[src/rtl/cache_fill_writer.sv]
// cache_fill_writer: writes returning memory words into the cache data array, then commits the tag
module cache_fill_writer #(
  parameter int DATA_W  = 16,
  parameter int TAG_W   = 6,
  parameter int INDEX_W = 6,
  parameter int WORDS   = 8
) (
  input  logic                                 clk,
  input  logic                                 rst_n,
  input  logic                                 fill_start_i,
  input  logic [15:0]                          fill_addr_i,
  input  logic                                 fill_abort_i,
  input  logic                                 mem_data_valid_i,
  input  logic [DATA_W-1:0]                    mem_data_i,
  output logic                                 data_wr_en_o,
  output logic [INDEX_W+$clog2(WORDS)-1:0]     data_wr_addr_o,
  output logic [DATA_W-1:0]                    data_wr_data_o,
  output logic                                 tag_wr_en_o,
  output logic [INDEX_W-1:0]                   tag_wr_index_o,
  output logic [TAG_W:0]                       tag_wr_data_o,
  output logic                                 fill_done_o,
  output logic                                 busy_o
);
  localparam int WORD_W = $clog2(WORDS);
  typedef enum logic [1:0] {IDLE = 2'd0, FILL = 2'd1, COMMIT = 2'd2} state_t;
  state_t               state_q, state_d;
  logic [WORD_W-1:0]    cnt_q, cnt_d;
  logic [TAG_W-1:0]     tag_q, tag_d;
  logic [INDEX_W-1:0]   index_q, index_d;
  logic                 unused_addr;
  assign unused_addr = ^fill_addr_i[3:0];
  // state, word counter and latched block address
  always_ff @(posedge clk or negedge rst_n) begin
    if (!rst_n) begin
      state_q <= IDLE;
      cnt_q   <= '0;
      tag_q   <= '0;
      index_q <= '0;
    end else begin
      state_q <= state_d;
      cnt_q   <= cnt_d;
      tag_q   <= tag_d;
      index_q <= index_d;
    end
  end
  // next state: abort dominates everything, an illegal encoding falls back to IDLE
  always_comb begin
    state_d = state_q;
    cnt_d   = cnt_q;
    tag_d   = tag_q;
    index_d = index_q;
    if (fill_abort_i) begin
      state_d = IDLE;
      cnt_d   = '0;
    end else begin
      case (state_q)
        IDLE: if (fill_start_i) begin
          state_d = FILL;
          cnt_d   = '0;
          tag_d   = fill_addr_i[15 -: TAG_W];
          index_d = fill_addr_i[4 +: INDEX_W];
        end
        FILL: if (mem_data_valid_i) begin
          cnt_d   = cnt_q + 1'b1;
          state_d = (cnt_q == WORD_W'(WORDS - 1)) ? COMMIT : FILL;
        end
        default: state_d = IDLE;
      endcase
    end
  end
  // outputs are forced to zero whenever their enable is low
  always_comb begin
    data_wr_en_o   = (state_q == FILL) & mem_data_valid_i & ~fill_abort_i;
    data_wr_addr_o = data_wr_en_o ? {index_q, cnt_q} : '0;
    data_wr_data_o = data_wr_en_o ? mem_data_i : '0;
    tag_wr_en_o    = (state_q == COMMIT) & ~fill_abort_i;
    tag_wr_index_o = tag_wr_en_o ? index_q : '0;
    tag_wr_data_o  = tag_wr_en_o ? {1'b1, tag_q} : '0;
    fill_done_o    = tag_wr_en_o;
    busy_o         = (state_q == FILL) | (state_q == COMMIT);
  end
endmodule

[config.mk]
export PLATFORM = asap7
export DESIGN_NAME = cache_fill_writer
export DESIGN_NICKNAME = d
export VERILOG_FILES = /design/src/rtl/cache_fill_writer.sv
export SDC_FILE = /design/constraint.sdc
export NUM_CORES = 1
export LEC_CHECK = 0
export BUFFER_PORTS_ARGS = -buffer_cell BUFx3_ASAP7_75t_R
export CAP_MARGIN = 20
export CORE_MARGIN = 1
export CORE_UTILIZATION = 40
export CORNER = TC
export CTS_BUF_LIST = BUFx16f_ASAP7_75t_R
export DETAILED_ROUTE_END_ITERATION = 8
export HOLD_SLACK_MARGIN = 12.0
export PLACE_DENSITY_LB_ADDON = 0.25
export SLEW_MARGIN = 30
export SYNTH_ARGS = -nofsm -noshare
export SYNTH_HDL_FRONTEND = slang
export SYNTH_SLANG_ARGS = --single-unit
[constraint.sdc]
# times in ps, capacitances in fF
create_clock -name clk -period 210 [get_ports clk]
set_input_delay 10.5 -clock clk [delete_from_list [all_inputs] [get_ports clk]]
set_output_delay 10.5 -clock clk [all_outputs]
set_load 1 [all_outputs]
==> results of run 1 <==
## sequential cells by signal, summed over array words and instances, names as in the netlist
name and flops:
index_q 6, tag_q 6, state_q 2, cnt_q 3
## power breakdown
part	internal, mW	leakage [nW]	switching (mW)	total (mW)
Clock	0.100	1.59	0.0409	0.141
Sequential	0.0896	2.79	0.0214	0.111
Combinational	0.0545	32.9	0.0338	0.0884
## cells in the final DEF (no fill, tap or decap)
| cell type | synthesis | final |
|---|---|---|
| AND2x2 | 17 | 7 |
| AND2x4 | 0 | 10 |
| AND3x1 | 2 | 1 |
| AND3x4 | 0 | 1 |
| AO21x1 | 14 | 14 |
| AO21x2 | 2 | 2 |
| AOI211x1 | 1 | 1 |
| AOI21x1 | 1 | 1 |
| BUFx12f | 1 | 4 |
| BUFx16f | 0 | 3 |
| BUFx2 | 3 | 15 |
| BUFx3 | 2 | 72 |
| BUFx4f | 0 | 2 |
| BUFx6f | 3 | 23 |
| DFFASRHQNx1 | 17 | 17 |
| INVx1 | 5 | 3 |
| INVx2 | 1 | 3 |
| INVx3 | 1 | 1 |
| INVx5 | 0 | 1 |
| NAND2x1 | 2 | 2 |
| NOR2x1 | 33 | 13 |
| NOR2x2 | 1 | 21 |
| OA21x2 | 1 | 1 |
| OAI21x1 | 2 | 2 |
| OR3x1 | 1 | 1 |
| OR4x1 | 2 | 2 |
| OR5x1 | 2 | 2 |
| TIEHIx1 | 1 | 17 |
| XOR2x2 | 1 | 1 |
## metrics by stage
| stage | setup WS [ps] | area, um2 | utilization | total power [mW] | hold WS (ps) |
|---|---|---|---|---|---|
| finish | -39.5 | 31.4 | 0.859 | 0.340 | 12.4 |
| CTS | -38.8 | 30.2 | 0.827 | 0.330 | 12.3 |
| detailed placement | -11.9 | 24.9 | 0.682 | 0.170 | 14.8 |
| global route | -43.5 | 31.4 | 0.859 | 0.348 | 12.4 |
| floorplan | -13.6 | 16.8 | - | 0.144 | -10.7 |
| global placement | -8.08 | 24.9 | 0.682 | 0.168 | 15.2 |
## synth_stat cells (all sizes together) (2+ instances only)
library cell / n
NAND2: 2
OR4: 2
NOR2: 34
AO21: 16
DFFASRHQN: 17
INV: 7
AND3: 2
BUF: 9
OAI21: 2
OR5: 2
AND2: 17
## final timing paths
| path | end | from |
|---|---|---|
| min in group clk | tag_q[2] | fill_addr_i[12] |
| worst max register to register | state_q[1] | state_q[1] |
| max in group asynchronous | state_q[1] | rst_n |
| worst max-delay path | data_wr_data_o[4] | state_q[1] |
| worst min-delay path | cnt_q[1] | rst_n |
| worst min register to register | tag_q[4] | tag_q[4] |
## cells by family (layout without fill, tap and decap cells)
family	Yosys count	in the layout
AOI/OAI and AO/OA	21	21
xor gates and xnor gates	1	1
buffers and inverters	16	127
DFF	17	17
other	1	17
and+or+nand+nor	60	60
## critical path, stage by stage (launching register included)
cell	delay, ps
DFFASRHQNx1	68
INVx3	11
OR4x1	43
INVx2	21
BUFx6f	23
AND2x2	20
BUFx3	17
## layer usage
metal	wire, um	vias to the layer above	part of all wire	global-route usage
M2	177	829	0.34	0.184
M6	0	0	0	0
M5	34	0	0.065	0.0399
M1	-	602	-	-
M4	57	39	0.11	0.0332
M7	0	-	0	0
M3	253	122	0.48	0.187
## cell type report
| class | instances | area (um2) |
|---|---|---|
| inverter | 7 | 0.423 |
| clock buffer | 3 | 0.962 |
| timing repair buffer | 116 | 12.0 |
| tie | 17 | 0.744 |
| fill | 142 | 5.15 |
| multi-input combinational | 82 | 9.48 |
| clock inverter | 1 | 0.0583 |
| sequential | 17 | 6.44 |
| tap | 44 | 1.28 |
## repair_timing
item / 4_1_cts / 5_1_grt
resized for setup: 46 / 19
endpoints found under the setup margin: 52 / 57
hold endpoints to repair: 33 / 0
pin swaps: 3 / 3
cloned: 4 / 1
hold buffers: 15 / 0
setup buffers: 7 / 2
==> out/metrics.csv, run 1 <==
metric,value,unit
GRT overflow,0,
cell area after synthesis,15.5,um2
htree depth,1,
most used flip-flop cell after synthesis,DFFASRHQNx1,
1st-pass router iterations,2,
Max clock buf depth,2,
number of global-route vias before repair,1588,
die area,67.8,um2
CTS buffer count,3,
placed insts,255,
antenna fix cells,0,
Worst-Skew Late Latency,36,ps
IO Port Bufs,74,
Cell Pwr Density,10800,nW/um2
CP endpoint kind,output pin,
Worst Tran Pin Value,80.3,ps
HPWL after DPL,326,um
worst reg-to-reg path cell count,6,
Cell Rows,22,
outcome,"complete, but fails checks",
setup TNS,-1664,ps
fin cells,287,
max_cap viols,0,
simple-gate portion of the synthesized area,0.347,
post-synth cell types,24,
Async SR Flop Fraction,1.00,
Die X,8.23,um
final hold vios,0,
Worst-path clk slew,9,ps
Die Y,8.23,um
Adder-Cell Fraction of Synth Area,0,
FMAX,4010,MHz
violated checks,negative setup slack,
first-pass GRT wire length,770,um
Total Routed Length,522,um
critical path type,flip-flop to output pin,
worst ir drop on vdd,5.33,mV
Top Ports,79,
clock sinks,17,
period utilization,1.19,
total global-route track usage,0.0908,
vias per cell,5.55,
DR WL/cell,1.82,um
"Max FO, Critical Path",7,
share of the synthesized area in the top cell type,0.415,
Yosys reg bits,17,
Worst EP required,200,ps
Final Max Tran Viols,0,
leak pwr,37.2,nW
Via Count,1592,
XOR/XNOR Fraction of Synth Area,0.0103,
largest family of logic cells by synthesized area,simple AND/OR/NAND/NOR gates,
Core Footprint,36.6,um2
sequential cell area fraction in the yosys report,0.415,
routability cong.,0.558,
Yosys top cell by area,DFFASRHQNx1,
Initial DRC Count,17,
fin nets,281,
starting density of the core,0.425,
unrepaired setup endpoints after global routing,yes,
post-route setup slack,-39.5,ps
post-synthesis cell count,116,
DRC,0,
flop2flop setup slack,-29,ps
top post-synthesis cells by area,"DFFASRHQNx1 (41%), NOR2x1 (19%), AND2x2 (9.6%)",
Mapped Avg Cell Area,0.134,um2
Clock Skew,1.63,ps
max_slew headroom,0.749,
fraction of layout cells with a size suffix above 1,0.687,
CTS tree,built,
Post-DRT Antenna Nets,0,
Area Overhead vs Synth,102,%
compound-gate portion of the synthesized area,0.132,
CTS root buffer,BUFx16f,
crit start category,flip-flop,
Hold/Removal Path Class,input pin to asynchronous set/reset pin,
Setup-failing EPs final,57,
largest net degree at the start of global routing,18,
Crit path arrival time,239,ps
Yosys warning count,1,
min Tclk post-route,249,ps
Power figures use the tool's default switching activity.
==> run 2: changes to the inputs <==
CELL_PAD_IN_SITES_DETAIL_PLACEMENT = 1   (was not set)
CELL_PAD_IN_SITES_GLOBAL_PLACEMENT = 2   (was not set)
CORE_MARGIN = not set   (was 1)
CORE_UTILIZATION = 22   (was 40)
RECOVER_POWER = 25   (was not set)
==> run 2 against run 1 <==
  * The flow still finishes with violations (negative setup slack)
  * Wire length is 1.9% lower
  * Global-route usage is 3.2 points lower
  * Clock power hardly changed
  * Via count is 4.3% lower
  * Design area is 0.56% higher
  * Critical endpoint is now data_wr_data_o[5]
==> out/metrics.csv, run 2 (synthesized netlist as in run 1, its figures left out) <==
metric,value,unit
CP endpoint,data_wr_data_o[5],
Final Instance Area,31.6,um2
crit start category,flip-flop,
clock sinks,17,
largest net degree at the start of global routing,19,
Setup-failing EPs final,57,
period utilization,1.18,
DR WL/cell,1.67,um
Worst-path clk slew,10,ps
Worst R2R End,index_q[3],
fin nets,285,
max_slew headroom,0.746,
Core Footprint,67.8,um2
Worst Tran Pin Value,81.3,ps
CTS buffer count,3,
total global-route track usage,0.0588,
CTS tree,built,
routability cong.,0.482,
pre-CTS setup slack,-13.3,ps
violated checks,negative setup slack,
worst reg-to-reg path cell count,7,
placed cell areas,25.4,um2
Tot Pwr,0.337,mW
Stages on worst setup path,6,
unrepaired setup endpoints after global routing,yes,
Die X,10.4,um
Buffers & Inverters on Critical Path,4,
crit path launch,state_q[1],
Area Overhead vs Synth,103,%
flop2flop setup slack,-22,ps
setup TNS,-1601,ps
Via Count,1523,
post-route setup slack,-37.9,ps
Worst-Skew Late Latency,36,ps
hold slack,12.6,ps
first-pass GRT wire length,809,um
final hold vios,0,
FMAX,4030,MHz
IO Port Bufs,74,
Total Routed Length,512,um
Final Max Tran Viols,0,
Cell Pwr Density,10700,nW/um2
Max clock buf depth,2,
worst stage delay on the critical path,64,ps
biggest regs,"index_q: 6 flops, tag_q: 6 flops, cnt_q: 3 flops",
Crit path arrival time,237,ps
Worst EP required,200,ps
die area,108,um2
CP max-delay cell,DFFASRHQNx1,
Clock Skew,1.13,ps
reg2reg start,state_q[0],
1st-pass router iterations,2,
HPWL after DPL,389,um
Initial DRC Count,15,
Die Y,10.4,um
number of global-route vias before repair,1670,
Cell Rows,30,
Top Ports,79,
crit-path cells,INVx3 -> OR4x1 -> INVx2 -> BUFx12f -> AND2x2 -> BUFx3,
worst ir drop on vdd,3.90,mV
max_cap viols,0,
most frequent cells in the layout,"BUFx3 (76), NOR2x2 (21), BUFx6f (21), BUFx2 (21)",
CP endpoint kind,output pin,
starting density of the core,0.229,
CTS root buffer,BUFx16f,
# fillers,454,
outcome,"complete, but fails checks",
leak pwr,35.9,nW
htree depth,1,
antenna fix cells,0,
min Tclk post-route,248,ps
Post-DRT Antenna Nets,0,
DRC,0,
vias per cell,4.96,
fraction of layout cells with a size suffix above 1,0.692,
GRT overflow,0,
CP top delay family,simple AND/OR/NAND/NOR gates,
"Max FO, Critical Path",18,
critical path type,flip-flop to output pin,
"commonest non-fill, non-tap cell in the layout",BUFx3,
Hold/Removal Path Class,input pin to flip-flop,
## run 2: how the worst min path moves through the flow
stage	cells after the start	startpoint	to
floorplan	0	rst_n	cnt_q[0]
global placement	1	rst_n	state_q[0]
detailed placement	1	rst_n	cnt_q[1]
CTS	3	fill_addr_i[10]	tag_q[0]
global route	3	fill_addr_i[5]	index_q[1]
finish	3	fill_addr_i[13]	tag_q[3]
## run 2: worst reg2reg max path, delay by kind of cell, from the launching register on
kind                   cells  stage delay (ps)
DFF                        1               64
and+or+nand+nor            3               63
buffers and inverters      3               71
AOI/OAI and AO/OA          1               17
## run 2: report_power, final
part / total, mW / internal (mW) / switching, mW
sequential: 0.111 / 0.0896 / 0.0216
combinational: 0.0855 / 0.0534 / 0.0320
clock: 0.140 / 0.100 / 0.0402
## run 2: cell type report
class | count | area, um2 | share of cell area
timing repair buffer | 120 | 11.8 | 0.372
multi-input combinational | 82 | 9.49 | 0.300
sequential | 17 | 6.44 | 0.204
tap | 60 | 1.75 | 0.0554
clock buffer | 3 | 0.962 | 0.0305
tie | 17 | 0.744 | 0.0235
inverter | 7 | 0.379 | 0.0120
clock inverter | 1 | 0.0583 | 0.00185
## run 2: layer usage
layer  GRT usage  wire, um  vias to the layer above
M5        0.0281        29                        2
M7             0         0                        -
M3         0.120       244                       84
M4        0.0166        42                       28
M1             -         -                      610
M6             0         0                        0
M2         0.123       194                      799
## run 2: what timing repair did
action / in CTS / in global routing
endpoints found under the setup margin: 53 / 58
hold buffers: 19 / 0
gates cloned: 3 / 0
gates resized for setup: 36 / 19
hold endpoints to repair: 32 / 0
pin swaps: 4 / 6
setup buffers: 7 / 4
## run 2: stage by stage
stage | utilization | std cells
2_1_floorplan | - | 132
3_3_place_gp | 0.374 | 272
3_5_place_dp | 0.374 | 272
4_1_cts | 0.449 | 305
5_1_grt | 0.466 | 307
6_report | 0.466 | 307
==> run 3: changes to the inputs <==
ABC_AREA = 1   (was not set)
CORE_UTILIZATION = 23   (was 22)
==> run 3 against run 2 <==
  * The flow still finishes with violations (negative setup slack)
  * Total power up 20%
  * Wire length shrank 8.4%
  * Synthesized cell count grew 8.6%
  * Combinational power rose by 50%
  * Clock power grew 3%
  * Final cell count increased by 1.3%
  * Global-route usage down 0.72 points
  * Design area is 4.8% lower
  * Clock skew grew 0.20 ps
  * Clock-buffer cell count did not move
  * Critical path depth unchanged
  * Core utilization is 4.2 points lower
  * Largest power group unchanged
==> out/metrics.csv, run 3 <==
metric,value,unit
post-route setup slack,-11.6,ps
Yosys warning count,1,
Core Footprint,71.0,um2
post-synthesis cell count,126,
Post-synth top cells,"NOR2x1 (36), AND3x1 (20), DFFASRHQNx1 (17)",
Total Routed Length,469,um
total global-route track usage,0.0516,
CTS tree,built,
largest family of logic cells by synthesized area,simple AND/OR/NAND/NOR gates,
sequential cell area fraction in the yosys report,0.383,
CP endpoint kind,flip-flop,
Comb pwr share,0.315,
Cell Pwr Density,13500,nW/um2
Seq pwr share,0.328,
fin nets,287,
Max clock buf depth,2,
antenna fix cells,0,
DRC,0,
routability cong.,0.483,
compound-gate portion of the synthesized area,0.0893,
htree depth,1,
placed insts,280,
vias per cell,4.90,
Yosys reg bits,17,
worst ir drop on vdd,4.55,mV
placed cell areas,25.9,um2
Register Area,6.44,um2
"commonest non-fill, non-tap cell in the layout",BUFx3,
Psw,0.124,mW
Initial DRC Count,5,
period utilization,1.06,
die area,111,um2
GRT overflow,0,
multi-input logic area,9.32,um2
Hold/Removal Path Class,input pin to flip-flop,
Worst-Skew Late Latency,36,ps
clock sinks,17,
Area Overhead vs Synth,79.0,%
min Tclk post-route,222,ps
share of the synthesized area in the top cell type,0.383,
outcome,"complete, but fails checks",
DR WL/cell,1.51,um
Worst Tran Pin Value,80.0,ps
Final Max Tran Viols,0,
max_cap viols,0,
Cell Rows,31,
# fillers,479,
fin cells,311,
Via Count,1523,
clock network power share,0.356,
1st-pass router iterations,2,
Crit path arrival time,241,ps
fraction of layout cells with a size suffix above 1,0.582,
Setup-failing EPs final,55,
Top Ports,79,
cell area after synthesis,16.8,um2
final hold vios,0,
Clock Skew,1.32,ps
Sw Share,0.306,
CTS root buffer,BUFx16f,
unrepaired setup endpoints after global routing,yes,
Worst-path clk slew,10,ps
top post-synthesis cells by area,"DFFASRHQNx1 (38%), NOR2x1 (19%), AND3x1 (10%)",
Die X,10.5,um
most used flip-flop cell after synthesis,DFFASRHQNx1,
internal power,0.281,mW
XOR/XNOR Fraction of Synth Area,0.0286,
Mapped Avg Cell Area,0.133,um2
violated checks,negative setup slack,
"Max FO, Critical Path",9,
Adder-Cell Fraction of Synth Area,0,
crit start category,flip-flop,
number of global-route vias before repair,1636,
Async SR Flop Fraction,1.00,
Post-DRT Antenna Nets,0,
HPWL after DPL,363,um
Final Instance Area,30.1,um2
first-pass GRT wire length,735,um
leak pwr,30.1,nW
post-synth cell types,26,
biggest regs,"index_q: 6 flops, tag_q: 6 flops, cnt_q: 3 flops",
Yosys top cell by area,DFFASRHQNx1,
CTS buffer count,3,
Die Y,10.5,um
largest net degree at the start of global routing,18,
starting density of the core,0.237,
Worst EP required,229,ps
FMAX,4510,MHz
critical path type,flip-flop to flip-flop,
IO Port Bufs,74,
simple-gate portion of the synthesized area,0.408,
"count leader, synth",NOR2x1,
Final Util,0.424,
most frequent cells in the layout,"BUFx3 (80), NOR2x1 (29), AND3x1 (20), BUFx2 (20)",
max_slew headroom,0.750,
[run 3: cell count changes after synthesis, moves of 3 or more]
cell and delta:
AND2x2 -16, AND3x1 +18, AO21x1 -8, AO21x2 +4, NAND2x1 +5, NAND3x1 +3
NOR2x1 +3
[run 3: cell type report]
type / count / share of cell area
Tie cell: 17 / 0.0247
Multi-Input combinational cell: 90 / 0.310
Sequential cell: 17 / 0.214
Inverter: 9 / 0.0199
Timing Repair inverter: 1 / 0.00339
Tap cell: 62 / 0.0601
Clock inverter: 1 / 0.00291
Timing Repair Buffer: 111 / 0.333
Clock buffer: 3 / 0.0320
[run 3: what timing repair did]
item                       4_1_cts  5_1_grt
setup buffers                    5        1
gates resized for setup         19       11
gates cloned                     2        0
setup endpoints to repair       37       58
hold endpoints to repair        29        0
pin swaps                        6        6
hold buffers                    19        0
[run 3: metal layers]
layer / global-route usage / wire [um] / vias to the layer above
M6: 0 / 0 / 0
M7: 0 / 0 / -
M3: 0.0953 / 200 / 85
M5: 0.0205 / 31 / 0
M2: 0.109 / 185 / 775
M1: - / - / 627
M4: 0.0288 / 52 / 36
[run 3: worst max-delay path, stage by stage, from the launching register on]
cell         delay [ps]
DFFASRHQNx1          74
BUFx3                31
AND2x2               23
AND2x4               24
BUFx6f               22
NOR2x1               11
AO21x2               17
[run 3: power by group through the flow]
stage | clock network, mW | logic, mW | registers [mW]
after floorplan | 0 | 0.0750 | 0.129
final | 0.144 | 0.128 | 0.133
after detailed placement | 0 | 0.111 | 0.131
after global placement | 0 | 0.111 | 0.131
after CTS | 0.146 | 0.126 | 0.132
after global routing | 0.150 | 0.134 | 0.135
[run 3: worst paths after layout]
| kind | slack (ps) | endpoint | cells after the start | start |
|---|---|---|---|---|
| max | -12 | tag_q[0] | 6 | state_q[0] |
| max reg2reg | -12 | tag_q[0] | 6 | state_q[0] |
| max in group asynchronous | 175 | index_q[2] | 3 | rst_n |
| min in group asynchronous | 15 | cnt_q[1] | 3 | rst_n |
| min reg2reg | 78 | tag_q[5] | 2 | tag_q[5] |
| min | 13 | index_q[2] | 3 | fill_addr_i[6] |
[run 3: through the flow]
| stage | setup slack [ps] | TNS [ps] | total power [mW] | hold WS [ps] |
|---|---|---|---|---|
| CTS | -14.0 | -483 | 0.405 | 12.8 |
| global route | -19.4 | -871 | 0.419 | 12.6 |
| finish | -11.6 | -444 | 0.405 | 13.3 |
| floorplan | 3.95 | 0 | 0.204 | -10.7 |
| detailed placement | 2.63 | 0 | 0.242 | 15.5 |
| global placement | 4.92 | 0 | 0.241 | 15.6 |
[run 3: kinds of logic (layout without fill, tap and decap cells)]
family / count (synthesis) / in the layout
compound gates: 15 / 15
xor+xnor: 3 / 3
buf+inv: 18 / 125
flops: 17 / 17
other cells: 1 / 17
simple gates: 72 / 72
